This run uses the ASAP7 PDK with modified .lib files. The gates' delay, capacitance and power values were changed, so the results differ from those of the original ASAP7. The other PDK files (.lef, .gds, wire RC) are unchanged.

--- src/rtl/i2s_rx_frame_scheduler.sv ---
// Drains completed I2S receive frames from the circular bit buffer into a 32-bit valid/ready word stream.
// Optional I2S_FRAME_SCHED_RESYNC_EN: on overrun, abort the frame and jump to the newest completed frame.
module i2s_rx_frame_scheduler #(
    parameter int CIRC_BUF_BITS = 3
) (
    input  logic                       clk_i,
    input  logic                       rst_i,
    input  logic                       enable_i,
    input  logic [CIRC_BUF_BITS-1:0]   last_good_frame_idx_i,
    output logic [CIRC_BUF_BITS+7:0]   ram_read_addr_o,
    output logic                       ram_read_en_o,
    input  logic                       ram_read_data_i,
    output logic [31:0]                m_data_o,
    output logic                       m_valid_o,
    input  logic                       m_ready_i,
    output logic                       m_last_o,
    output logic                       overrun_o,
    input  logic                       overrun_clr_i,
    output logic                       busy_o
);
    localparam int FB = CIRC_BUF_BITS;
    localparam int PW = CIRC_BUF_BITS + 1;
    localparam logic [PW-1:0] PEND_MAX = PW'((1 << FB) - 1);

    typedef enum logic [1:0] {IDLE, READ, DRAIN} state_t;

    state_t        state_q, state_d;
    logic [FB-1:0] last_idx_q, rd_frame_q, rd_frame_d;
    logic [PW-1:0] pending_q, pending_d;
    logic [7:0]    bit_q;
    logic          rd_vld_q, rd_last_q;
    logic [31:0]   asm_q;
    logic [5:0]    asm_cnt_q;
    logic          asm_last_q;
    logic [31:0]   out_data_q;
    logic          out_valid_q, out_last_q;
    logic          overrun_q, busy_q;

    logic          completion, accept, out_holds_last, ovr, abort;
    logic          word_done, word_last, xfer, issue, drain_done, inc, dec;
    logic [5:0]    new_cnt, next_cnt;
    logic [31:0]   full_word;

    // Datapath: the bit returning this cycle completes a word without an extra register stage,
    // so the first word is valid 33 cycles after the first read.
    always_comb begin
        completion     = last_good_frame_idx_i != last_idx_q;
        accept         = out_valid_q & m_ready_i;
        out_holds_last = out_valid_q & out_last_q;
        ovr            = completion & (pending_q == PEND_MAX);
`ifdef I2S_FRAME_SCHED_RESYNC_EN
        abort          = ovr;
`else
        abort          = 1'b0;
`endif
        new_cnt    = asm_cnt_q + {5'd0, rd_vld_q};
        word_done  = new_cnt == 6'd32;
        full_word  = rd_vld_q ? {asm_q[30:0], ram_read_data_i} : asm_q;
        word_last  = rd_vld_q ? rd_last_q : asm_last_q;
        xfer       = word_done & (~out_valid_q | m_ready_i) & ~abort;
        next_cnt   = xfer ? 6'd0 : new_cnt;
        issue      = (state_q == READ) & (next_cnt < 6'd32) & ~abort;
        drain_done = (asm_cnt_q == 6'd0) & ~rd_vld_q;
    end

    always_comb begin
        state_d    = state_q;
        rd_frame_d = rd_frame_q;
        pending_d  = pending_q;
        inc        = completion & ~ovr;
        dec        = accept & out_last_q & (pending_q != '0);
        case (state_q)
            IDLE: begin
                if (!enable_i)
                    rd_frame_d = last_good_frame_idx_i + FB'(1);
                // a frame whose last word still sits in the output register is already read
                else if (pending_q > {{FB{1'b0}}, out_holds_last})
                    state_d = READ;
            end
            READ: begin
                if (issue && bit_q == 8'hFF)
                    state_d = DRAIN;
            end
            DRAIN: begin
                if (drain_done) begin
                    state_d    = IDLE;
                    rd_frame_d = rd_frame_q + FB'(1);
                end
            end
            default: state_d = IDLE;
        endcase
        case ({inc, dec})
            2'b10:   pending_d = pending_q + PW'(1);
            2'b01:   pending_d = pending_q - PW'(1);
            default: pending_d = pending_q;
        endcase
        if (state_q == IDLE && !enable_i)
            pending_d = '0;
        if (abort) begin
            state_d    = IDLE;
            rd_frame_d = last_good_frame_idx_i;
            pending_d  = PW'(1) + {{FB{1'b0}}, out_holds_last & ~m_ready_i};
        end
    end

    always_ff @(posedge clk_i) begin
        if (rst_i) begin
            state_q     <= IDLE;
            last_idx_q  <= last_good_frame_idx_i;
            rd_frame_q  <= last_good_frame_idx_i + FB'(1);
            pending_q   <= '0;
            bit_q       <= '0;
            rd_vld_q    <= 1'b0;
            rd_last_q   <= 1'b0;
            asm_q       <= '0;
            asm_cnt_q   <= '0;
            asm_last_q  <= 1'b0;
            out_data_q  <= '0;
            out_valid_q <= 1'b0;
            out_last_q  <= 1'b0;
            overrun_q   <= 1'b0;
            busy_q      <= 1'b0;
        end else begin
            state_q    <= state_d;
            last_idx_q <= last_good_frame_idx_i;
            rd_frame_q <= rd_frame_d;
            pending_q  <= pending_d;
            overrun_q  <= ovr | (overrun_q & ~overrun_clr_i);
            busy_q     <= (state_d != IDLE) | (pending_d != '0);
            if (state_q == IDLE)
                bit_q <= '0;
            else if (issue)
                bit_q <= bit_q + 8'd1;
            if (abort) begin
                rd_vld_q   <= 1'b0;
                rd_last_q  <= 1'b0;
                asm_cnt_q  <= '0;
                asm_last_q <= 1'b0;
            end else begin
                rd_vld_q  <= issue;
                rd_last_q <= issue & (bit_q == 8'hFF);
                asm_cnt_q <= next_cnt;
                if (xfer)
                    asm_last_q <= 1'b0;
                else if (word_done) begin
                    asm_q      <= full_word;
                    asm_last_q <= word_last;
                end else if (rd_vld_q)
                    asm_q <= {asm_q[30:0], ram_read_data_i};
            end
            if (xfer) begin
                out_valid_q <= 1'b1;
                out_data_q  <= full_word;
                out_last_q  <= word_last;
            end else if (accept) begin
                out_valid_q <= 1'b0;
                out_last_q  <= 1'b0;
            end
        end
    end

    assign ram_read_en_o   = issue;
    assign ram_read_addr_o = (state_q == IDLE) ? '0 : {rd_frame_q, bit_q};
    assign m_data_o        = out_data_q;
    assign m_valid_o       = out_valid_q;
    assign m_last_o        = out_last_q;
    assign overrun_o       = overrun_q;
    assign busy_o          = busy_q;
endmodule

--- config.mk ---
export PLATFORM = asap7
export DESIGN_NAME = i2s_rx_frame_scheduler
export DESIGN_NICKNAME = d
export VERILOG_FILES = /design/src/rtl/i2s_rx_frame_scheduler.sv
export SDC_FILE = /design/constraint.sdc
export NUM_CORES = 1
export LEC_CHECK = 0
export ABC_CLOCK_PERIOD_IN_PS = 420
export BUFFER_PORTS_ARGS = -buffer_cell BUFx2_ASAP7_75t_R
export CAP_MARGIN = 5
export CORE_AREA = 1 1 15.2 15.4
export CORNER = TC
export DETAILED_ROUTE_END_ITERATION = 12
export DIE_AREA = 0 0 16.2 16.4
export HOLD_SLACK_MARGIN = 10.0
export SLEW_MARGIN = 20
export SYNTH_ARGS = -nofsm -noshare
export SYNTH_HDL_FRONTEND = slang
export SYNTH_SLANG_ARGS = --single-unit
export TC_NLDM_LIB_FILES = /design/modified/asap7sc7p5t_AO_RVT_TT_nldm_211120.lib /design/modified/asap7sc7p5t_INVBUF_RVT_TT_nldm_220122.lib /design/modified/asap7sc7p5t_OA_RVT_TT_nldm_211120.lib /design/modified/asap7sc7p5t_SIMPLE_RVT_TT_nldm_211120.lib /design/modified/asap7sc7p5t_SEQ_RVT_TT_nldm_220123.lib
--- constraint.sdc ---
# times in ps, capacitances in fF
create_clock -name clk_i -period 420 [get_ports clk_i]
set_clock_uncertainty 10 [all_clocks]
set_input_delay 63 -clock clk_i [delete_from_list [all_inputs] [get_ports clk_i]]
set_output_delay 63 -clock clk_i [all_outputs]
set_load 1 [all_outputs]
--- asap7_excerpts/config.mk ---
# Excerpt of asap7/config.mk
# A value set with ?= is a default, which the design's own settings replace.
export DONT_USE_CELLS          = *x1p*_ASAP7* *xp*_ASAP7*
export DONT_USE_CELLS          += SDF* ICG*
export MIN_ROUTING_LAYER       ?= M2
export MIN_CLK_ROUTING_LAYER   ?= M4
export MAX_ROUTING_LAYER       ?= M7
--- asap7_excerpts/tech.lef ---
# Excerpt of asap7/lef/asap7_tech_1x_201209.lef
LAYER M1
  TYPE ROUTING ;
  DIRECTION VERTICAL ;
  PITCH 0.036 ;
  WIDTH 0.018 ;
END M1
LAYER M2
  TYPE ROUTING ;
  DIRECTION HORIZONTAL ;
  WIDTH 0.018 ;
  PITCH 0.045 0.036 ;
END M2
LAYER M3
  TYPE ROUTING ;
  DIRECTION VERTICAL ;
  PITCH 0.036 ;
  WIDTH 0.018 ;
END M3
LAYER M4
  TYPE ROUTING ;
  DIRECTION HORIZONTAL ;
  PITCH 0.048 ;
  WIDTH 0.024 ;
END M4
LAYER M5
  TYPE ROUTING ;
  DIRECTION VERTICAL ;
  PITCH 0.048 ;
  WIDTH 0.024 ;
END M5
LAYER M6
  TYPE ROUTING ;
  DIRECTION HORIZONTAL ;
  PITCH 0.064 ;
  WIDTH 0.032 ;
END M6
LAYER M7
  TYPE ROUTING ;
  DIRECTION VERTICAL ;
  PITCH 0.064 ;
  WIDTH 0.032 ;
  TYPE ROUTING ;
  DIRECTION VERTICAL ;
END M7
# Excerpt of asap7/lef/asap7sc7p5t_28_R_1x_220121a.lef
SITE asap7sc7p5t
  CLASS CORE ;
  SIZE 0.054 BY 0.270 ;
END asap7sc7p5t
--- asap7_excerpts/setRC.tcl ---
# Excerpt of asap7/setRC.tcl
# kohm/um and fF/um, for estimates until the routed wires are extracted.
set_layer_rc -layer M2 -resistance 4.62311E-02 -capacitance 1.84542E-01
set_layer_rc -layer M3 -resistance 3.63251E-02 -capacitance 1.53955E-01
set_layer_rc -layer M4 -resistance 2.03083E-02 -capacitance 1.89434E-01
set_layer_rc -layer M5 -resistance 1.93005E-02 -capacitance 1.71593E-01
set_layer_rc -layer M6 -resistance 1.18619E-02 -capacitance 1.76146E-01
set_layer_rc -layer M7 -resistance 1.25311E-02 -capacitance 1.47030E-01
set_wire_rc -signal -resistance 3.23151E-02 -capacitance 1.73323E-01
set_wire_rc -clock -resistance 5.13971E-02 -capacitance 1.44549E-01
--- asap7_excerpts/modified/cells.lib ---
/* modified .lib: these are not the original PDK's values */
/* An excerpt, not the whole library; the values are the modified ones that the flow read. It holds,
   for a selection of cell families, the type with the most total area after synthesis of run 1. It
   also covers part of the worst setup path after layout of run 1. Delay tables are given for some
   arcs of that path, cut to the rows and columns near its slews and loads. Where several tables fit
   an arc's edges, the slowest sets its delay; tables that set no delay on this path are left out.
   The other tables are samples, cut to their first index points. All files have the units and
   conditions of the first. Everything else is left out. */
/* /design/modified/asap7sc7p5t_AO_RVT_TT_nldm_211120.lib (modified) */
library (asap7sc7p5t_AO_RVT_TT_nldm_211120) {
  delay_model : table_lookup;
  capacitive_load_unit (1,ff);
  leakage_power_unit : "1pW";
  time_unit : "1ps";
  voltage_unit : "1V";
  input_threshold_pct_fall : 50;
  input_threshold_pct_rise : 50;
  nom_voltage : 0.7;
  output_threshold_pct_fall : 50;
  output_threshold_pct_rise : 50;
  slew_lower_threshold_pct_fall : 10;
  slew_lower_threshold_pct_rise : 10;
  slew_upper_threshold_pct_fall : 90;
  slew_upper_threshold_pct_rise : 90;
  lu_table_template (delay_template_7x7_x1) {
    variable_1 : input_net_transition;
    variable_2 : total_output_net_capacitance;
  }
  power_lut_template (power_template_7x7_x1) {
    variable_1 : input_transition_time;
    variable_2 : total_output_net_capacitance;
  }
  cell (AO21x1_ASAP7_75t_R) {
    area : 0.08748;
    leakage_power () {
      value : 97.0664;
    }
    pin (Y) {
      direction : output;
      function : "(A1 * A2) + (B)";
      internal_power () {
        related_pin : "B";
        when : "(!A1 * !A2)";
        rise_power (power_template_7x7_x1) {
          index_1 ("5, 10");
          index_2 ("0.72, 1.44, 2.88");
          values ( \
            "0.125329, 0.130356, 0.134472", \
            "0.120171, 0.124914, 0.129181" \
          );
        }
      }
    }
    pin (A1) {
      direction : input;
      capacitance : 0.550465;
    }
    pin (A2) {
      direction : input;
      capacitance : 0.56432;
    }
    pin (B) {
      direction : input;
      capacitance : 0.56503;
    }
  }
  cell (AO221x1_ASAP7_75t_R) {
    area : 0.1458;
    pin (Y) {
      direction : output;
      function : "(A1 * A2) + (B1 * B2) + (C)";
      timing () {
        related_pin : "B2";
        timing_sense : positive_unate;
        timing_type : combinational;
        when : "(A1 * !A2 * B1 * !C)";
        cell_rise (delay_template_7x7_x1) {
          index_1 ("20, 40");
          index_2 ("0.72, 1.44, 2.88");
          values ( \
            "31.4945, 35.971, 43.7375", \
            "36.2081, 40.7864, 48.621" \
          );
        }
      }
    }
    pin (A1) {
      direction : input;
      capacitance : 0.467191;
    }
    pin (A2) {
      direction : input;
      capacitance : 0.43323;
    }
    pin (B1) {
      direction : input;
      capacitance : 0.512658;
    }
    pin (B2) {
      direction : input;
      capacitance : 0.480104;
    }
    pin (C) {
      direction : input;
      capacitance : 0.476841;
    }
  }
  cell (AO32x1_ASAP7_75t_R) {
    area : 0.11664;
    pin (Y) {
      direction : output;
      function : "(A1 * A2 * A3) + (B1 * B2)";
      timing () {
        related_pin : "B1";
        timing_sense : positive_unate;
        timing_type : combinational;
        when : "(A1 * A2 * !A3 * B2)";
        cell_rise (delay_template_7x7_x1) {
          index_1 ("20, 40");
          index_2 ("0.72, 1.44, 2.88");
          values ( \
            "32.9914, 37.6992, 45.7216", \
            "39.6923, 44.4937, 52.5578" \
          );
        }
      }
    }
    pin (A1) {
      direction : input;
      capacitance : 0.497375;
    }
    pin (A2) {
      direction : input;
      capacitance : 0.412703;
    }
    pin (A3) {
      direction : input;
      capacitance : 0.460674;
    }
    pin (B1) {
      direction : input;
      capacitance : 0.43862;
    }
    pin (B2) {
      direction : input;
      capacitance : 0.397122;
    }
  }
}
/* /design/modified/asap7sc7p5t_INVBUF_RVT_TT_nldm_220122.lib (modified) */
library (asap7sc7p5t_INVBUF_RVT_TT_nldm_211120) {
  lu_table_template (delay_template_7x7_x1) {
    variable_1 : input_net_transition;
    variable_2 : total_output_net_capacitance;
  }
  cell (BUFx2_ASAP7_75t_R) {
    area : 0.0729;
    leakage_power () {
      value : 72.3058;
    }
    pin (Y) {
      direction : output;
      function : "A";
      timing () {
        related_pin : "A";
        timing_sense : positive_unate;
        timing_type : combinational;
        cell_rise (delay_template_7x7_x1) {
          index_1 ("5, 10, 20");
          index_2 ("1.44, 2.88");
          values ( \
            "19.0244, 22.7491", \
            "21.0214, 24.6679", \
            "24.6505, 28.3217" \
          );
        }
      }
    }
    pin (A) {
      direction : input;
      capacitance : 0.753333;
    }
  }
  cell (INVx1_ASAP7_75t_R) {
    area : 0.04374;
    leakage_power () {
      value : 42.4618;
    }
    pin (Y) {
      direction : output;
      function : "!A";
      timing () {
        related_pin : "A";
        timing_sense : negative_unate;
        timing_type : combinational;
        cell_rise (delay_template_7x7_x1) {
          index_1 ("5, 10");
          index_2 ("0.72, 1.44");
          values ( \
            "6.76901, 9.64443", \
            "8.52537, 11.3836" \
          );
        }
      }
    }
    pin (A) {
      direction : input;
      capacitance : 0.843102;
    }
  }
}
/* /design/modified/asap7sc7p5t_OA_RVT_TT_nldm_211120.lib (modified) */
library (asap7sc7p5t_OA_RVT_TT_nldm_211120) {
  lu_table_template (delay_template_7x7_x1) {
    variable_1 : input_net_transition;
    variable_2 : total_output_net_capacitance;
  }
  power_lut_template (power_template_7x7_x1) {
    variable_1 : input_transition_time;
    variable_2 : total_output_net_capacitance;
  }
  cell (OA211x2_ASAP7_75t_R) {
    area : 0.11664;
    leakage_power () {
      value : 96.6521;
    }
    pin (Y) {
      direction : output;
      function : "(A1 * B * C) + (A2 * B * C)";
      timing () {
        related_pin : "A1";
        timing_sense : positive_unate;
        timing_type : combinational;
        cell_rise (delay_template_7x7_x1) {
          index_1 ("5, 10");
          index_2 ("1.44, 2.88");
          values ( \
            "31.5195, 36.5357", \
            "33.2077, 38.2302" \
          );
        }
      }
      internal_power () {
        related_pin : "C";
        when : "(!A1 * A2 * B)";
        rise_power (power_template_7x7_x1) {
          index_1 ("5, 10, 20");
          index_2 ("1.44, 2.88, 5.76");
          values ( \
            "0.277326, 0.286435, 0.298074", \
            "0.274421, 0.283735, 0.296174", \
            "0.272352, 0.280952, 0.292643" \
          );
        }
      }
    }
    pin (A1) {
      direction : input;
      capacitance : 0.575949;
    }
    pin (A2) {
      direction : input;
      capacitance : 0.609951;
    }
    pin (B) {
      direction : input;
      capacitance : 0.464698;
    }
    pin (C) {
      direction : input;
      capacitance : 0.477256;
    }
  }
}
/* /design/modified/asap7sc7p5t_SIMPLE_RVT_TT_nldm_211120.lib (modified) */
library (asap7sc7p5t_SIMPLE_RVT_TT_nldm_211120) {
  lu_table_template (delay_template_7x7_x1) {
    variable_1 : input_net_transition;
    variable_2 : total_output_net_capacitance;
  }
  cell (AND2x2_ASAP7_75t_R) {
    area : 0.08748;
    leakage_power () {
      value : 83.8802;
    }
    pin (Y) {
      direction : output;
      function : "(A * B)";
      timing () {
        related_pin : "A";
        timing_sense : positive_unate;
        timing_type : combinational;
        cell_rise (delay_template_7x7_x1) {
          index_1 ("5, 10");
          index_2 ("1.44, 2.88");
          values ( \
            "22.7611, 26.9582", \
            "24.1799, 28.3643" \
          );
        }
      }
    }
    pin (A) {
      direction : input;
      capacitance : 0.526825;
    }
    pin (B) {
      direction : input;
      capacitance : 0.573691;
    }
  }
  cell (FAx1_ASAP7_75t_R) {
    area : 0.20412;
    leakage_power () {
      value : 176.117;
    }
    pin (CON) {
      direction : output;
      function : "(!A * !B) + (!A * !CI) + (!B * !CI)";
    }
    pin (SN) {
      direction : output;
      function : "(A * B * !CI) + (A * !B * CI) + (!A * B * CI) + (!A * !B * !CI)";
      timing () {
        related_pin : "CI";
        timing_sense : non_unate;
        timing_type : combinational;
        cell_fall (delay_template_7x7_x1) {
          index_1 ("20, 40, 80, 160");
          index_2 ("1.44, 2.88, 5.76");
          values ( \
            "54.1509, 81.4266, 134.68", \
            "60.3461, 87.5871, 140.661", \
            "71.8067, 100.2, 153.192", \
            "89.2291, 121.993, 179.37" \
          );
        }
      }
    }
    pin (A) {
      direction : input;
      capacitance : 2.13754;
    }
    pin (B) {
      direction : input;
      capacitance : 2.33615;
    }
    pin (CI) {
      direction : input;
      capacitance : 1.74852;
    }
  }
  cell (NAND2x1_ASAP7_75t_R) {
    area : 0.08748;
    leakage_power () {
      value : 86.6737;
    }
    pin (Y) {
      direction : output;
      function : "(!A) + (!B)";
    }
    pin (A) {
      direction : input;
      capacitance : 1.0991;
    }
    pin (B) {
      direction : input;
      capacitance : 1.09927;
    }
  }
  cell (NAND3x1_ASAP7_75t_R) {
    area : 0.16038;
    pin (Y) {
      direction : output;
      function : "(!A) + (!B) + (!C)";
      timing () {
        related_pin : "B";
        timing_sense : negative_unate;
        timing_type : combinational;
        cell_fall (delay_template_7x7_x1) {
          index_1 ("20, 40");
          index_2 ("0.72, 1.44, 2.88, 5.76");
          values ( \
            "13.6775, 16.4897, 21.551, 31.0403", \
            "16.7339, 20.2505, 26.1782, 36.72" \
          );
        }
      }
    }
    pin (A) {
      direction : input;
      capacitance : 1.43587;
    }
    pin (B) {
      direction : input;
      capacitance : 1.39897;
    }
    pin (C) {
      direction : input;
      capacitance : 1.34088;
    }
  }
  cell (NOR2x1_ASAP7_75t_R) {
    area : 0.08748;
    leakage_power () {
      value : 78.7803;
    }
    pin (Y) {
      direction : output;
      function : "(!A * !B)";
      timing () {
        related_pin : "A";
        timing_sense : negative_unate;
        timing_type : combinational;
        cell_rise (delay_template_7x7_x1) {
          index_1 ("5, 10, 20");
          index_2 ("0.72, 1.44, 2.88");
          values ( \
            "9.30614, 12.1194, 17.6615", \
            "10.8138, 13.6492, 19.2202", \
            "13.2076, 16.3627, 21.9635" \
          );
        }
      }
    }
    pin (A) {
      direction : input;
      capacitance : 1.27173;
    }
    pin (B) {
      direction : input;
      capacitance : 1.29182;
    }
  }
  cell (OR2x2_ASAP7_75t_R) {
    area : 0.08748;
    leakage_power () {
      value : 97.6209;
    }
    pin (Y) {
      direction : output;
      function : "(A) + (B)";
      timing () {
        related_pin : "A";
        timing_sense : positive_unate;
        timing_type : combinational;
        cell_rise (delay_template_7x7_x1) {
          index_1 ("5, 10");
          index_2 ("1.44, 2.88, 5.76");
          values ( \
            "22.8019, 26.9597, 34.3974", \
            "24.9761, 29.1535, 36.5946" \
          );
        }
      }
    }
    pin (A) {
      direction : input;
      capacitance : 0.476314;
    }
    pin (B) {
      direction : input;
      capacitance : 0.489518;
    }
  }
  cell (XNOR2x2_ASAP7_75t_R) {
    area : 0.16038;
    leakage_power () {
      value : 186.864;
    }
    pin (Y) {
      direction : output;
      function : "(A * B) + (!A * !B)";
    }
    pin (A) {
      direction : input;
      capacitance : 1.32281;
    }
    pin (B) {
      direction : input;
      capacitance : 1.27887;
    }
  }
  cell (XOR2x2_ASAP7_75t_R) {
    area : 0.16038;
    pin (Y) {
      direction : output;
      function : "(A * !B) + (!A * B)";
      timing () {
        related_pin : "A";
        timing_sense : negative_unate;
        timing_type : combinational;
        when : "B";
        cell_rise (delay_template_7x7_x1) {
          index_1 ("10, 20, 40, 80");
          index_2 ("1.44, 2.88, 5.76");
          values ( \
            "45.2895, 50.388, 59.1268", \
            "49.6525, 54.6967, 63.4205", \
            "56.5956, 61.6901, 70.4204", \
            "66.6205, 71.6884, 80.4029" \
          );
        }
      }
    }
    pin (A) {
      direction : input;
      capacitance : 1.25234;
    }
    pin (B) {
      direction : input;
      capacitance : 1.32196;
    }
  }
}
/* /design/modified/asap7sc7p5t_SEQ_RVT_TT_nldm_220123.lib (modified) */
library (asap7sc7p5t_SEQ_RVT_TT_nldm_220123) {
  lu_table_template (delay_template_7x7) {
    variable_1 : input_net_transition;
    variable_2 : total_output_net_capacitance;
  }
  power_lut_template (passive_power_template_7x1) {
    variable_1 : input_transition_time;
  }
  cell (DFFHQNx1_ASAP7_75t_R) {
    area : 0.2916;
    leakage_power () {
      value : 174.6;
    }
    pin (QN) {
      direction : output;
      function : "IQN";
      timing () {
        related_pin : "CLK";
        timing_sense : non_unate;
        timing_type : rising_edge;
        cell_fall (delay_template_7x7) {
          index_1 ("20, 40");
          index_2 ("0.72, 1.44, 2.88");
          values ( \
            "44.3579, 48.9627, 56.2798", \
            "49.319, 53.9166, 61.2322" \
          );
        }
      }
    }
    pin (CLK) {
      direction : input;
      capacitance : 0.541199;
      internal_power () {
        when : "(!D * !QN)";
        fall_power (passive_power_template_7x1) {
          index_1 ("5, 10, 20");
          values ( \
            "0.74025, 0.735822, 0.728213" \
          );
        }
      }
    }
    pin (D) {
      direction : input;
      capacitance : 0.637057;
    }
    ff (IQN,IQNN) {
      clocked_on : "CLK";
      next_state : "!D";
    }
  }
}
The following results are with the modified .lib, not the original.
* Word-level counts from Yosys, hierarchy flattened
Index checks and enable logic that the tools add are counted.
Operators by class: order comparisons 2, add/sub/neg operators 6, multiplexer cells 18, equal/unequal tests 10, reduce and logical (&&, ||, !) cells 13, bitwise operators 18
Operator list (count):
- $mux 32 | 1
- $and 1x1->1 | 11
- $mux 11 | 1
- $mux 3 | 3
- $add 8x1->8 const B | 1
- $eq 8x8->1 const B | 1
- $mux 2 | 4
- $pmux 4 s2 | 1
- $reduce_bool 4->1 | 2
- $add 3x1->3 const B | 2
- $add 6x1->6 | 1
- $eq 6x6->1 const B | 1
- $logic_not 6->1 | 1
- $lt 6x6->1 const B | 1
- $mux 6 | 1
- $ne 3x3->1 const B | 2
- $pmux 2 s3 | 1
- $pmux 3 s2 | 1
- $add 4x1->4 const B | 1
- $eq 2x1->1 const B | 2
- $eq 2x2->1 const B | 2
- $eq 4x3->1 const B | 1
- $gt 4x1->1 | 1
- $mux 1 | 4
- 12 further kinds | 20
Word-level totals: output and inout bits 48, input port bits 9, bits in registers 97

* Logic depth before layout (Yosys ltp)
Gate-level depths: netlist of run 1.
word-level depth 11, gate-level depth with buffers 10, depth with buffers taken out 10

* Worst setup path before layout of run 1
OpenSTA, ideal clock, no wires.
path kind register -> register, start point register pending_q[1], end point register busy_q (netlist: busy_o), data arrival time 392.5 ps, library setup time 17.9 ps, stages on the path, launching flop included 10, slack -0.4 ps, path buffers 0, required time 392.1 ps, clock period less this slack 420.4 ps, path through DFFHQNx1 > NOR2x1 > AO32x1 > NAND3x1 > FAx1 > FAx1 > AND4x1 > OR3x1 > AO221x1 > AO211x2
On the way: longest elaborated chain between the ends 9, elaborated cells on any way between the ends 19, those cells by class add/sub: 2; order compare: 1; eq/ne: 3; mux: 5; bitwise: 5; reduce/logical: 3
RTL lines:
- from (decl) | RTL line 29 | logic [PW-1:0] pending_q, pending_d;
- from (signal assigned) | RTL line 127 | pending_q <= pending_d;
- $eq 4x3->1 | RTL line 50 | ovr = completion & (pending_q == PEND_MAX);
- $and 1x1->1 | RTL line 50
- $not 1->1 | RTL line 70 | inc = completion & ~ovr;
- $and 1x1->1 | RTL line 70
- $eq 2x1->1 / $eq 2x2->1 (equally long branches) | RTL line 92 | case ({inc, dec})
- $pmux 4 s2 | RTL line 92
- $mux 4 | RTL line 97 | if (state_q == IDLE && !enable_i)
- $reduce_bool 4->1 | RTL line 129 | busy_q <= (state_d != IDLE) | (pending_d != '0);
- $or 1x1->1 * | RTL line 129
- to (signal assigned) | RTL line 129
- to (decl) | RTL line 37 | logic overrun_q, busy_q;
Mark *: on every way between the ends. The rest lies on a longest branch, timed or not. A chain may end at the register's enable or synchronous reset.

* Worst setup path in the final report of run 1
start point register last_idx_q[1], end point register busy_q (netlist: busy_o)
On the way: longest elaborated chain between the ends 9, elaborated cells on any way between the ends 10, those cells by class eq/ne: 3; mux: 2; bitwise: 4; reduce/logical: 1
RTL lines:
- from (decl) | RTL line 28 | logic [FB-1:0] last_idx_q, rd_frame_q, rd_frame_d;
- from (signal assigned) | RTL line 109 | last_idx_q <= last_good_frame_idx_i;
- from (signal assigned) | RTL line 125 | last_idx_q <= last_good_frame_idx_i;
- $ne 3x3->1 * | RTL line 47 | completion = last_good_frame_idx_i != last_idx_q;
- $and 1x1->1 | RTL line 50
- $not 1->1 | RTL line 70
- $and 1x1->1 * | RTL line 70
- $eq 2x1->1 / $eq 2x2->1 (equally long branches) | RTL line 92
- $pmux 4 s2 * | RTL line 92
- $mux 4 * | RTL line 97
- $reduce_bool 4->1 * | RTL line 129
- $or 1x1->1 * | RTL line 129
Marks and branches as above.

* Use of the excerpt's cells after synthesis of run 1
Instances and area:
- DFFHQNx1 | count 97, area of all instances 28.285 um2
- OA211x2 | count 68, area of all instances 7.932 um2
- AO21x1 | count 62, area of all instances 5.424 um2
- INVx1 | count 91, area of all instances 3.980 um2
- NAND2x1 | count 37, area of all instances 3.237 um2
- NOR2x1 | count 33, area of all instances 2.887 um2
- OR2x2 | count 30, area of all instances 2.624 um2
- AND2x2 | count 24, area of all instances 2.100 um2
- BUFx2 | count 27, area of all instances 1.968 um2
- XNOR2x2 | count 7, area of all instances 1.123 um2
- NAND3x1 | count 4, area of all instances 0.642 um2
- XOR2x2 | count 4, area of all instances 0.642 um2
- FAx1 | count 2, area of all instances 0.408 um2
- AO32x1 | count 3, area of all instances 0.350 um2
- AO221x1 | count 1, area of all instances 0.146 um2
- other types (23) | count 68, area of all instances 7.669 um2
- all cells | count 558, area of all instances 69.415 um2

* Cell delays on the worst setup path of the routed design of run 1
Extracted parasitics: loads include the wires, and delays are computed at the effective capacitance, not at the whole load.
Launch: path kind register -> register, clock arrival at the launching flip-flop 82.6 ps
Arc by arc:
- DFFHQNx1 | pins CLK->QN, transitions rise->fall, input wire delay 0.0 ps, slew at the input 37.4 ps, load capacitance 1.39 fF, cell delay 52.9 ps, output arrival 135.5 ps
- XOR2x2 | pins A->Y, transitions fall->rise, input wire delay 0.1 ps, slew at the input 21.6 ps, load capacitance 2.09 fF, cell delay 52.4 ps, output arrival 188.0 ps
- AO32x1 | pins B1->Y, transitions rise->rise, input wire delay 0.1 ps, slew at the input 20.8 ps, load capacitance 2.79 fF, cell delay 45.3 ps, output arrival 233.5 ps
- NAND3x1 | pins B->Y, transitions rise->fall, input wire delay 0.3 ps, slew at the input 37.8 ps, load capacitance 2.88 fF, cell delay 25.6 ps, output arrival 259.4 ps
- FAx1 | pins CI->CON, transitions fall->rise, input wire delay 0.2 ps, slew at the input 33.0 ps, load capacitance 1.99 fF, cell delay 37.2 ps, output arrival 296.8 ps
- FAx1 | pins CI->SN, transitions rise->fall, input wire delay 0.2 ps, slew at the input 55.1 ps, load capacitance 2.60 fF, cell delay 86.6 ps, output arrival 383.6 ps
- NAND3x1 | pins B->Y, transitions fall->rise, input wire delay 0.2 ps, slew at the input 79.5 ps, load capacitance 0.57 fF, cell delay 36.6 ps, output arrival 420.4 ps
- AO221x1 | pins B2->Y, transitions rise->rise, input wire delay 0.1 ps, slew at the input 34.4 ps, load capacitance 0.86 fF, cell delay 35.8 ps, output arrival 456.2 ps
- AO211x2 | pins A2->Y, transitions rise->rise, input wire delay 0.0 ps, slew at the input 17.5 ps, load capacitance 0.77 fF, cell delay 33.2 ps, output arrival 489.5 ps
End of the path: data arrival time 489.6 ps, required time 485.2 ps, slack -4.4 ps

The following results are with the modified .lib, not the original.
==> results of run 1 <==
## layer usage
metal  GRT usage  part of all wire
M2        0.1256              0.42
M3        0.1093              0.47
M4       0.02614             0.086
M5       0.01458             0.026
M6             0                 0
M7             0                 0
## cells in the mapped netlist
cell type	number	area, sq um
OR4x1	4	0.4082
OAI22x1	1	0.1458
AND3x1	18	1.575
OR3x1	6	0.5249
FAx1	2	0.4082
OR5x1	1	0.1166
NAND2x2	1	0.1458
AO221x2	1	0.1604
INVx1	91	3.980
AO22x1	1	0.1312
BUFx2	27	1.968
AO211x2	1	0.2333
XNOR2x2	7	1.123
NAND3x1	4	0.6415
XOR2x2	4	0.6415
BUFx6f	4	0.5832
AO21x1	62	5.424
OA211x2	68	7.932
OA21x2	5	0.5103
AOI22x1	1	0.1458
AND5x1	2	0.2333
AO32x1	3	0.3499
AO221x1	1	0.1458
AND4x1	3	0.3062
AO31x2	1	0.2333
INVx2	1	0.05832
NAND2x1	37	3.237
OA33x2	1	0.1458
NOR2x1	33	2.887
AOI211x1	2	0.3499
DFFHQNx1	97	28.29
BUFx4f	1	0.1166
BUFx3	2	0.1750
AND2x2	24	2.100
OR2x2	30	2.624
OAI21x1	3	0.3499
AOI21x1	6	0.6998
NOR3x1	2	0.3208
## critical path, delay by kind of cell (launching register included)
kind | cells | cell delay [ps]
AND/OR/NAND/NOR | 2 | 62
adder cells (fa/ha/maj) | 2 | 124
XOR/XNOR | 1 | 52
flip-flops | 1 | 53
AO/OA/AOI/OAI | 3 | 114
## cell type report
class                           count  area (sq um)
Inverter                           92         4.082
Clock inverter                      6        0.7727
Multi-Input combinational cell    335         34.25
Fill cell                         996         123.2
Clock buffer                       10         1.239
Sequential cell                    97         28.31
Timing Repair Buffer               88         7.480
Tap cell                          106         3.091
## repair_timing
action                                  4_1_cts  5_1_grt
endpoints found under the hold margin         8        1
pin swaps                                     3        1
hold buffers                                  5        1
setup buffers                                 4        0
resized for setup                             1        4
gates cloned                                  0        0
endpoints found under the setup margin        3       58
## worst paths after layout
kind	endpoint	from
setup / recovery	busy_o$_SDFF_PP0_	last_idx_q[1]$_DFF_P_
hold / removal	last_idx_q[2]$_DFF_P_	last_good_frame_idx_i[2]
setup reg to reg	busy_o$_SDFF_PP0_	last_idx_q[1]$_DFF_P_
hold reg to reg	rd_frame_q[1]$_DFFE_PP_	rd_frame_q[1]$_DFFE_PP_
## registers in the layout, indices dropped and copies added, names as in the netlist, 2 cells and up
| register | cells |
|---|---|
| bit_q | 8 |
| m_data_o | 32 |
| pending_q | 4 |
| asm_cnt_q | 6 |
| rd_frame_q | 3 |
| asm_q | 32 |
| state_q | 2 |
| last_idx_q | 3 |
## kinds of logic (layout without fill, tap and decap cells)
group	count (synthesis)	in the layout	share of synthesized area
adder cells (fa/ha/maj)	2	2	0.005881
XOR/XNOR	11	11	0.02541
buffers and inverters	126	196	0.09914
AND/OR/NAND/NOR	165	165	0.2178
flip-flops	97	97	0.4075
AO/OA/AOI/OAI	157	157	0.2443
## per-stage QoR
stage | std cells | instance area [sq um] | worst slack, ps
floorplan | 558 | 69.43 | 2.127
global placement | 706 | 75.73 | -29.17
detailed placement | 706 | 75.73 | -40.21
CTS | 731 | 78.47 | -11.65
global route | 734 | 79.23 | -16.22
finish | 734 | 79.23 | -4.391
## power by group through the flow
stage,combinational (W),clock (W),sequential [W]
floorplan,0.0000744,0,0.000395
global placement,0.0000845,0,0.000395
global route,0.0000941,0.000191,0.000380
detailed placement,0.0000852,0,0.000395
CTS,0.0000880,0.000183,0.000379
finish,0.0000896,0.000179,0.000379
==> impl_metrics.tcl, run 1 <==
set metrics [dict create \
    status "complete, but fails checks" \
    rows 53 \
    grt_pass1_wl_mm 1.984 \
    syn_avg_cell_area_sq_um 0.1244 \
    cpPeakStageDelay_ps 87 \
    switchingPower_w 0.0001712 \
    cts_buffers 9 \
    power_w 0.0006480 \
    dr.pass1.iters 4 \
    final_hold_viol_count 0 \
    vias 4681 \
    vdd_drop_max_v 0.001948 \
    fin_nets 634 \
    worstPathMaxFanout 3 \
    antenna_cells 0 \
    dpl.hpwl_microns 832 \
    powerDensity_mw_per_mm2 8179 \
    grt_pass1_vias 4401 \
    final_cell_mix "DFFHQNx1 (95), INVx1 (89), OA211x2 (68)" \
    postLayoutCoreUtil 0.3913 \
    cp-start-kind "flip-flop" \
    fmaxAchievable_mhz 2356 \
    cts_num_sinks 97 \
    ys_seq_area_frac 0.4075 \
    p_int_w 0.0004768 \
    synth-seq-cells 97 \
    worstPathRequired_ps 485 \
    finalSetupViolations 2 \
    root_buffer "BUFx4" \
    syn_nets 569 \
    tightestPinTransition_ps 109.8 \
    crit_path_end_kind "flip-flop" \
    clkSlewWorstSetupHoldPaths_ps 37 \
    final_max_slew_viol_count 0 \
    die_h_microns 16.40 \
    start_util 0.3429 \
    worst_ep_arrival_time_ps 490 \
    reg2reg_depth 8 \
    ys_warn_count 1 \
    finalWorstSetupSlack_ps -4.391 \
    violations "negative setup slack" \
    viasPerCell 6.377 \
    cts_buffer_depth 2 \
    tns_ps -8.502 \
    track_usage 0.05632 \
    syn_area_sq_um 69.42 \
    wl_mm 1.194 \
    critPathSlowestCell "FAx1" \
    routedLengthm2_microns 498 \
    cts_tree "done" \
    rsz0062_at_grt "yes" \
    relSlewSlack 0.6568 \
    area_growth_pct 14.14 \
    die_w_microns 16.20 \
    clk_latency_ps 83 \
    portBuffers 56 \
    final_layout_size_suffix_gt1_frac 0.4013 \
    fin_crit_sh 1.010 \
    hold_depth 3 \
    crit_chain "XOR2x2 > AO32x1 > NAND3x1 > FAx1 > FAx1 > NAND3x1 > AO221x1 > AO211x2" \
    fp.dieArea_sq_um 265.7 \
    hold_class "in -> reg" \
    pwr-share-comb 0.138 \
    routabilityCongestion 0.5185 \
    synth_cell_types 38 \
    clkPwrFrac 0.277 \
    swShare 0.2642 \
    overflow 0 \
    reg2reg_setup_slack_ps -4 \
    hold_slack_ps 16.38 \
    critPathKind "reg -> reg" \
    io_pins 57 \
    drt_iter0_drc 129 \
    wl_m3_microns 560 \
    core_region_area_sq_um 202.5 \
    drc 0 \
    htreeDepth 3 \
    p_leak_nw 56.52 \
    power_frac_seq 0.585 \
    syn_inst 558 \
    ant_nets 0 \
    period_needed_ps 424.4 \
    wl_m4_microns 103 \
    final_common_cell "DFFHQNx1" \
    wire_per_inst_microns 1.627 \
    grt_start_max_net_pins 61 \
    maxCapViolCount 0 \
]
(Power assumes the default switching activity.)
==> inputs of run 2 (changes only) <==
==> constraint.sdc (replaced) <==
# times in ps, capacitances in fF
create_clock -name clk_i -period 420 [get_ports clk_i]
set_clock_uncertainty 10 [all_clocks]
set_input_delay 84 -clock clk_i [delete_from_list [all_inputs] [get_ports clk_i]]
set_output_delay 84 -clock clk_i [all_outputs]
set_load 1 [all_outputs]
The following results are with the modified .lib, not the original.
==> run 2 against run 1 <==
  * The flow still finishes with violations (negative setup slack)
  * Routed wire length up 7.0%
  * Core utilization increased by 0.95 points
  * Global-route usage shrank 0.056 points
  * Register-to-register slack worse by 24 ps
  * Via count grew 2.3%
  * Highest routed layer unchanged
  * Critical path depth grew 1
  * Sequential share of layout area fell by 0.87 points
  * Clock power is 11% lower
  * Critical path type unchanged
  * Hold slack gained 6.2 ps
  * Flip-flop and latch count stayed put
==> impl_metrics.tcl, run 2 (synthesized netlist as in run 1, its figures left out) <==
set metrics [dict create \
    reg2reg_depth 9 \
    grt_pass1_vias 4448 \
    critPathCapture "m_data_o[31]$_SDFFE_PP0P_" \
    area_growth_pct 16.91 \
    vdd_drop_max_v 0.002005 \
    track_usage 0.05577 \
    final_cell_mix "DFFHQNx1 (96), INVx1 (89), OA211x2 (68)" \
    die_h_microns 16.40 \
    die_w_microns 16.20 \
    final_max_slew_viol_count 0 \
    final_common_cell "DFFHQNx1" \
    crit_path_end_kind "flip-flop" \
    fp.dieArea_sq_um 265.7 \
    tightestPinTransition_ps 247.4 \
    wl_m3_microns 623 \
    viasPerCell 6.430 \
    maxCapViolCount 0 \
    period_needed_ps 448.1 \
    dp.cells 708 \
    dpl.hpwl_microns 821.6 \
    relSlewSlack 0.2269 \
    cts_tree "done" \
    fin_cells 745 \
    dr.pass1.iters 4 \
    worstPathRequired_ps 487 \
    routabilityCongestion 0.5234 \
    htreeDepth 3 \
    core_region_area_sq_um 202.5 \
    wire_per_inst_microns 1.715 \
    cp-start-kind "flip-flop" \
    wl_m4_microns 95 \
    io_pins 57 \
    status "complete, but fails checks" \
    r2r_end "m_data_o[31]$_SDFFE_PP0P_" \
    worst_ep_arrival_time_ps 515 \
    worstPathMaxFanout 7 \
    fin_nets 645 \
    tns_ps -965.7 \
    cts_buffer_depth 2 \
    critPathKind "reg -> reg" \
    final_hold_viol_count 0 \
    reg2reg_setup_slack_ps -28 \
    cts_buffers 9 \
    ant_nets 0 \
    root_buffer "BUFx4" \
    grt_start_max_net_pins 61 \
    powerDensity_mw_per_mm2 7775 \
    wl_mm 1.278 \
    finalWorstSetupSlack_ps -28.06 \
    vias 4790 \
    r2r-start "rd_vld_q$_SDFF_PP0_" \
    drt_iter0_drc 99 \
    ctsHoldBuffers 0 \
    overflow 0 \
    clkSlewWorstSetupHoldPaths_ps 34 \
    fmaxAchievable_mhz 2232 \
    crit_start "rd_vld_q$_SDFF_PP0_" \
    rsz0062_at_grt "yes" \
    final_layout_size_suffix_gt1_frac 0.4131 \
    hold_class "in -> reg" \
    fin_crit_sh 1.067 \
    violations "negative setup slack" \
    clk_latency_ps 80 \
    drc 0 \
    antenna_cells 0 \
    finalSetupViolations 65 \
    p_leak_nw 60.18 \
    rows 53 \
    portBuffers 56 \
    grt_pass1_wl_mm 1.961 \
    power_w 0.0006310 \
    cts_num_sinks 97 \
    start_util 0.3429 \
    routedLengthm2_microns 513 \
]
[run 2: changes by cell type in the layout (fill, tap and decap cells not counted), sizes merged]
| cell | delta |
|---|---|
| BUF | +13 |
| INV | -1 |
| CKINVDC | -1 |
[run 2: layout make-up]
type,instances,area [sq um]
Clock buffer,12,1.239
Inverter,92,4.126
Timing Repair Buffer,99,9.710
Fill cell,1012,121.3
Clock inverter,4,0.3062
Tap cell,106,3.091
Sequential cell,97,28.30
Multi-Input combinational cell,335,34.38
[run 2: routing by layer]
metal,up-vias,global-route usage,share of wire
M7,-,0,0
M2,2576,0.1239,0.40
M4,37,0.01934,0.074
M5,0,0.02172,0.034
M3,180,0.1083,0.49
M6,0,0,0
M1,1997,-,-
[run 2: power breakdown]
group	internal, W	total [W]	switching [W]
Sequential	0.000369	0.000379	0.0000103
Clock	0.0000536	0.000160	0.000106
Combinational	0.0000486	0.0000916	0.0000430
[run 2: worst max-delay path, stage by stage (launching register included)]
cell	delay [ps]
DFFHQNx2	61
OR5x2	79
BUFx3	32
OR3x1	44
AO221x2	64
BUFx6f	36
BUFx6f	23
BUFx6f	20
AO21x1	29
OA211x2	44
[run 2: repair_timing]
action,4_1_cts,5_1_grt
pin swaps,3,10
setup buffers,1,8
cloned,0,12
endpoints found under the setup margin,6,57
gates resized for setup,3,46
hold endpoints to repair,0,0
[run 2: worst min path at each step]
stage / from / endpoint / slack (ps) / depth (start not counted)
after floorplan: rd_frame_q[0]$_DFFE_PP_ / rd_frame_q[0]$_DFFE_PP_ / 46 / 1
after global placement: rd_frame_q[0]$_DFFE_PP_ / rd_frame_q[0]$_DFFE_PP_ / 48 / 1
after detailed placement: rd_frame_q[0]$_DFFE_PP_ / rd_frame_q[0]$_DFFE_PP_ / 48 / 1
after CTS: last_good_frame_idx_i[2] / last_idx_q[2]$_DFF_P_ / 19 / 2
after global routing: last_good_frame_idx_i[2] / last_idx_q[2]$_DFF_P_ / 17 / 2
final: last_good_frame_idx_i[2] / last_idx_q[2]$_DFF_P_ / 23 / 2
[run 2: through the flow]
stage | utilization | worst slack (ps) | hold WS, ps | cell area, sq um
after floorplan | - | -20.16 | 45.54 | 69.42
after global placement | 0.3746 | -50.94 | 47.61 | 75.83
after detailed placement | 0.3746 | -58.36 | 48.33 | 75.83
after CTS | 0.3830 | -36.98 | 19.45 | 77.55
after global routing | 0.4008 | -38.80 | 16.71 | 81.15
final | 0.4008 | -28.06 | 22.55 | 81.15
==> inputs of run 3 (changes only) <==
--- a/config.mk
+++ b/config.mk
@@ -18,3 +18,4 @@
 export SYNTH_HDL_FRONTEND = slang
 export SYNTH_SLANG_ARGS = --single-unit
 export TC_NLDM_LIB_FILES = /design/modified/asap7sc7p5t_AO_RVT_TT_nldm_211120.lib /design/modified/asap7sc7p5t_INVBUF_RVT_TT_nldm_220122.lib /design/modified/asap7sc7p5t_OA_RVT_TT_nldm_211120.lib /design/modified/asap7sc7p5t_SIMPLE_RVT_TT_nldm_211120.lib /design/modified/asap7sc7p5t_SEQ_RVT_TT_nldm_220123.lib
+export TNS_END_PERCENT = 30
The following results are with the modified .lib, not the original.
==> run 3 against run 2 <==
  * The flow still finishes with violations (negative setup slack)
  * Largest cell class unchanged
  * Global-route usage about the same
  * Fmax rose by 0.39%
  * Count of clock-buffer cells in the layout did not move
  * Sequential share of layout area rose by 0.56 points
  * Core utilization down 0.63 points
  * Flip-flop and latch count is the same
  * Clock power hardly changed
  * First-iteration DRC count shrank 25%
  * Register-to-register slack gained 2 ps
  * Routed wire length fell by 2.9%
  * Critical path depth down 1
  * Combinational power decreased by 0.8%
==> impl_metrics.tcl, run 3 (synthesized netlist as in run 1, its figures left out) <==
set metrics [dict create \
    crit_path_end_kind "flip-flop" \
    postLayoutCoreUtil 0.3945 \
    wire_per_inst_microns 1.684 \
    violations "negative setup slack" \
    dr.pass1.iters 3 \
    final_cell_mix "DFFHQNx1 (96), INVx1 (89), OA211x2 (68)" \
    finalWorstSetupSlack_ps -26.33 \
    cts_buffers 9 \
    antenna_cells 0 \
    portBuffers 56 \
    multi_input_area_sq_um 34.32 \
    final_common_cell "DFFHQNx1" \
    routabilityCongestion 0.5234 \
    relSlewSlack 0.2271 \
    die_w_microns 16.20 \
    fin_nets 637 \
    final_hold_viol_count 0 \
    area_growth_pct 15.06 \
    fp.dieArea_sq_um 265.7 \
    drt_iter0_drc 74 \
    worstPathMaxFanout 11 \
    final_layout_size_suffix_gt1_frac 0.4041 \
    rsz0062_at_grt "yes" \
    final_max_slew_viol_count 0 \
    finalSetupViolations 59 \
    drc 0 \
    clkSlewWorstSetupHoldPaths_ps 35 \
    hold_class "in -> reg" \
    critPathSlowestCell "OR5x2" \
    p_leak_nw 58.19 \
    power_w 0.0006299 \
    wl_mm 1.241 \
    p_int_w 0.0004707 \
    power_frac_seq 0.602 \
    core_region_area_sq_um 202.5 \
    critPathKind "reg -> reg" \
    fin_crit_sh 1.063 \
    grt_pass1_wl_mm 1.965 \
    clkPwrFrac 0.254 \
    grt_pass1_vias 4469 \
    place_area_sq_um 75.83 \
    clk_latency_ps 80 \
    viasPerCell 6.384 \
    worstPathRequired_ps 477 \
    seqCellArea_sq_um 28.30 \
    crit_chain "OR5x2 > BUFx3 > OR3x1 > AO221x2 > NAND2x2 > BUFx6f > BUFx12f > OA211x2" \
    fmaxAchievable_mhz 2240 \
    nFillCells 1013 \
    tightestPinTransition_ps 247.3 \
    design_area_sq_um 79.87 \
    track_usage 0.05598 \
    pwr-share-comb 0.144 \
    grt_start_max_net_pins 61 \
    vdd_drop_max_v 0.001996 \
    vias 4705 \
    start_util 0.3429 \
    cpPeakStageDelay_ps 79 \
    status "complete, but fails checks" \
    switchingPower_w 0.0001591 \
    maxCapViolCount 0 \
    powerDensity_mw_per_mm2 7886 \
    cts_tree "done" \
    dpl.hpwl_microns 821.6 \
    swShare 0.2526 \
    ctsHoldBuffers 0 \
    root_buffer "BUFx4" \
    cts_num_sinks 97 \
    io_pins 57 \
    tns_ps -1078 \
    worst_ep_arrival_time_ps 503 \
    period_needed_ps 446.3 \
    rows 53 \
    cp-start-kind "flip-flop" \
    die_h_microns 16.40 \
    overflow 0 \
    htreeDepth 3 \
    ant_nets 0 \
    cts_buffer_depth 2 \
]
run 3: cell count changes in the layout (fill, tap and decap cells not counted), sizes merged:
cell / previous run / this run
BUF: 111 / 103
run 3: layer usage:
metal	wire, microns	vias up	GRT usage
M7	0	-	0
M6	0	0	0
M5	44	0	0.02172
M4	91	38	0.01934
M3	592	170	0.1100
M2	512	2516	0.1231
M1	-	1981	-
run 3: timing repair:
action | CTS | global route
pin swaps | 3 | 6
gates cloned | 0 | 7
setup buffers | 1 | 5
gates resized for setup | 2 | 28
setup endpoints to repair | 6 | 59
run 3: cell type report:
| cell class | count | share of cell area |
|---|---|---|
| clock buffers | 12 | 0.01552 |
| repair buffers | 91 | 0.1068 |
| well taps | 106 | 0.03870 |
| clock inverters | 4 | 0.003834 |
| inverters | 92 | 0.05111 |
| multi-input cells | 335 | 0.4297 |
| flip-flops and latches | 97 | 0.3543 |
run 3: power by group through the flow:
| stage | sequential (W) | combinational (W) | clock (W) |
|---|---|---|---|
| after floorplan | 0.000395 | 0.0000744 | 0 |
| after global routing | 0.000380 | 0.0000952 | 0.000172 |
| after global placement | 0.000395 | 0.0000846 | 0 |
| after detailed placement | 0.000395 | 0.0000854 | 0 |
| after CTS | 0.000379 | 0.0000863 | 0.000164 |
| final | 0.000379 | 0.0000909 | 0.000160 |
run 3: worst paths after layout:
check                                              start                      end  cells after the start  slack [ps]
worst max-delay path                 rd_vld_q$_SDFF_PP0_    asm_q[0]$_SDFFE_PP0N_                      8         -26
worst min-delay path            last_good_frame_idx_i[2]    last_idx_q[2]$_DFF_P_                      2          22
worst max register to register       rd_vld_q$_SDFF_PP0_    asm_q[0]$_SDFFE_PP0N_                      8         -26
worst min register to register   rd_frame_q[0]$_DFFE_PP_  rd_frame_q[0]$_DFFE_PP_                      1          48
run 3: worst max-delay path: cells and delay by family, from the launching register on:
| family | cells | cell delay [ps] |
|---|---|---|
| AOI/OAI and AO/OA | 2 | 100 |
| buffers and inverters | 3 | 90 |
| DFF | 1 | 62 |
| and+or+nand+nor | 3 | 168 |
run 3: metrics by stage:
| stage | setup slack (ps) | std cells | hold slack, ps |
|---|---|---|---|
| final | -26.33 | 737 | 22.45 |
| after floorplan | -20.16 | 558 | 45.54 |
| after CTS | -36.98 | 725 | 19.45 |
| after detailed placement | -58.36 | 708 | 48.33 |
| after global routing | -38.22 | 737 | 16.71 |
| after global placement | -50.94 | 708 | 47.61 |
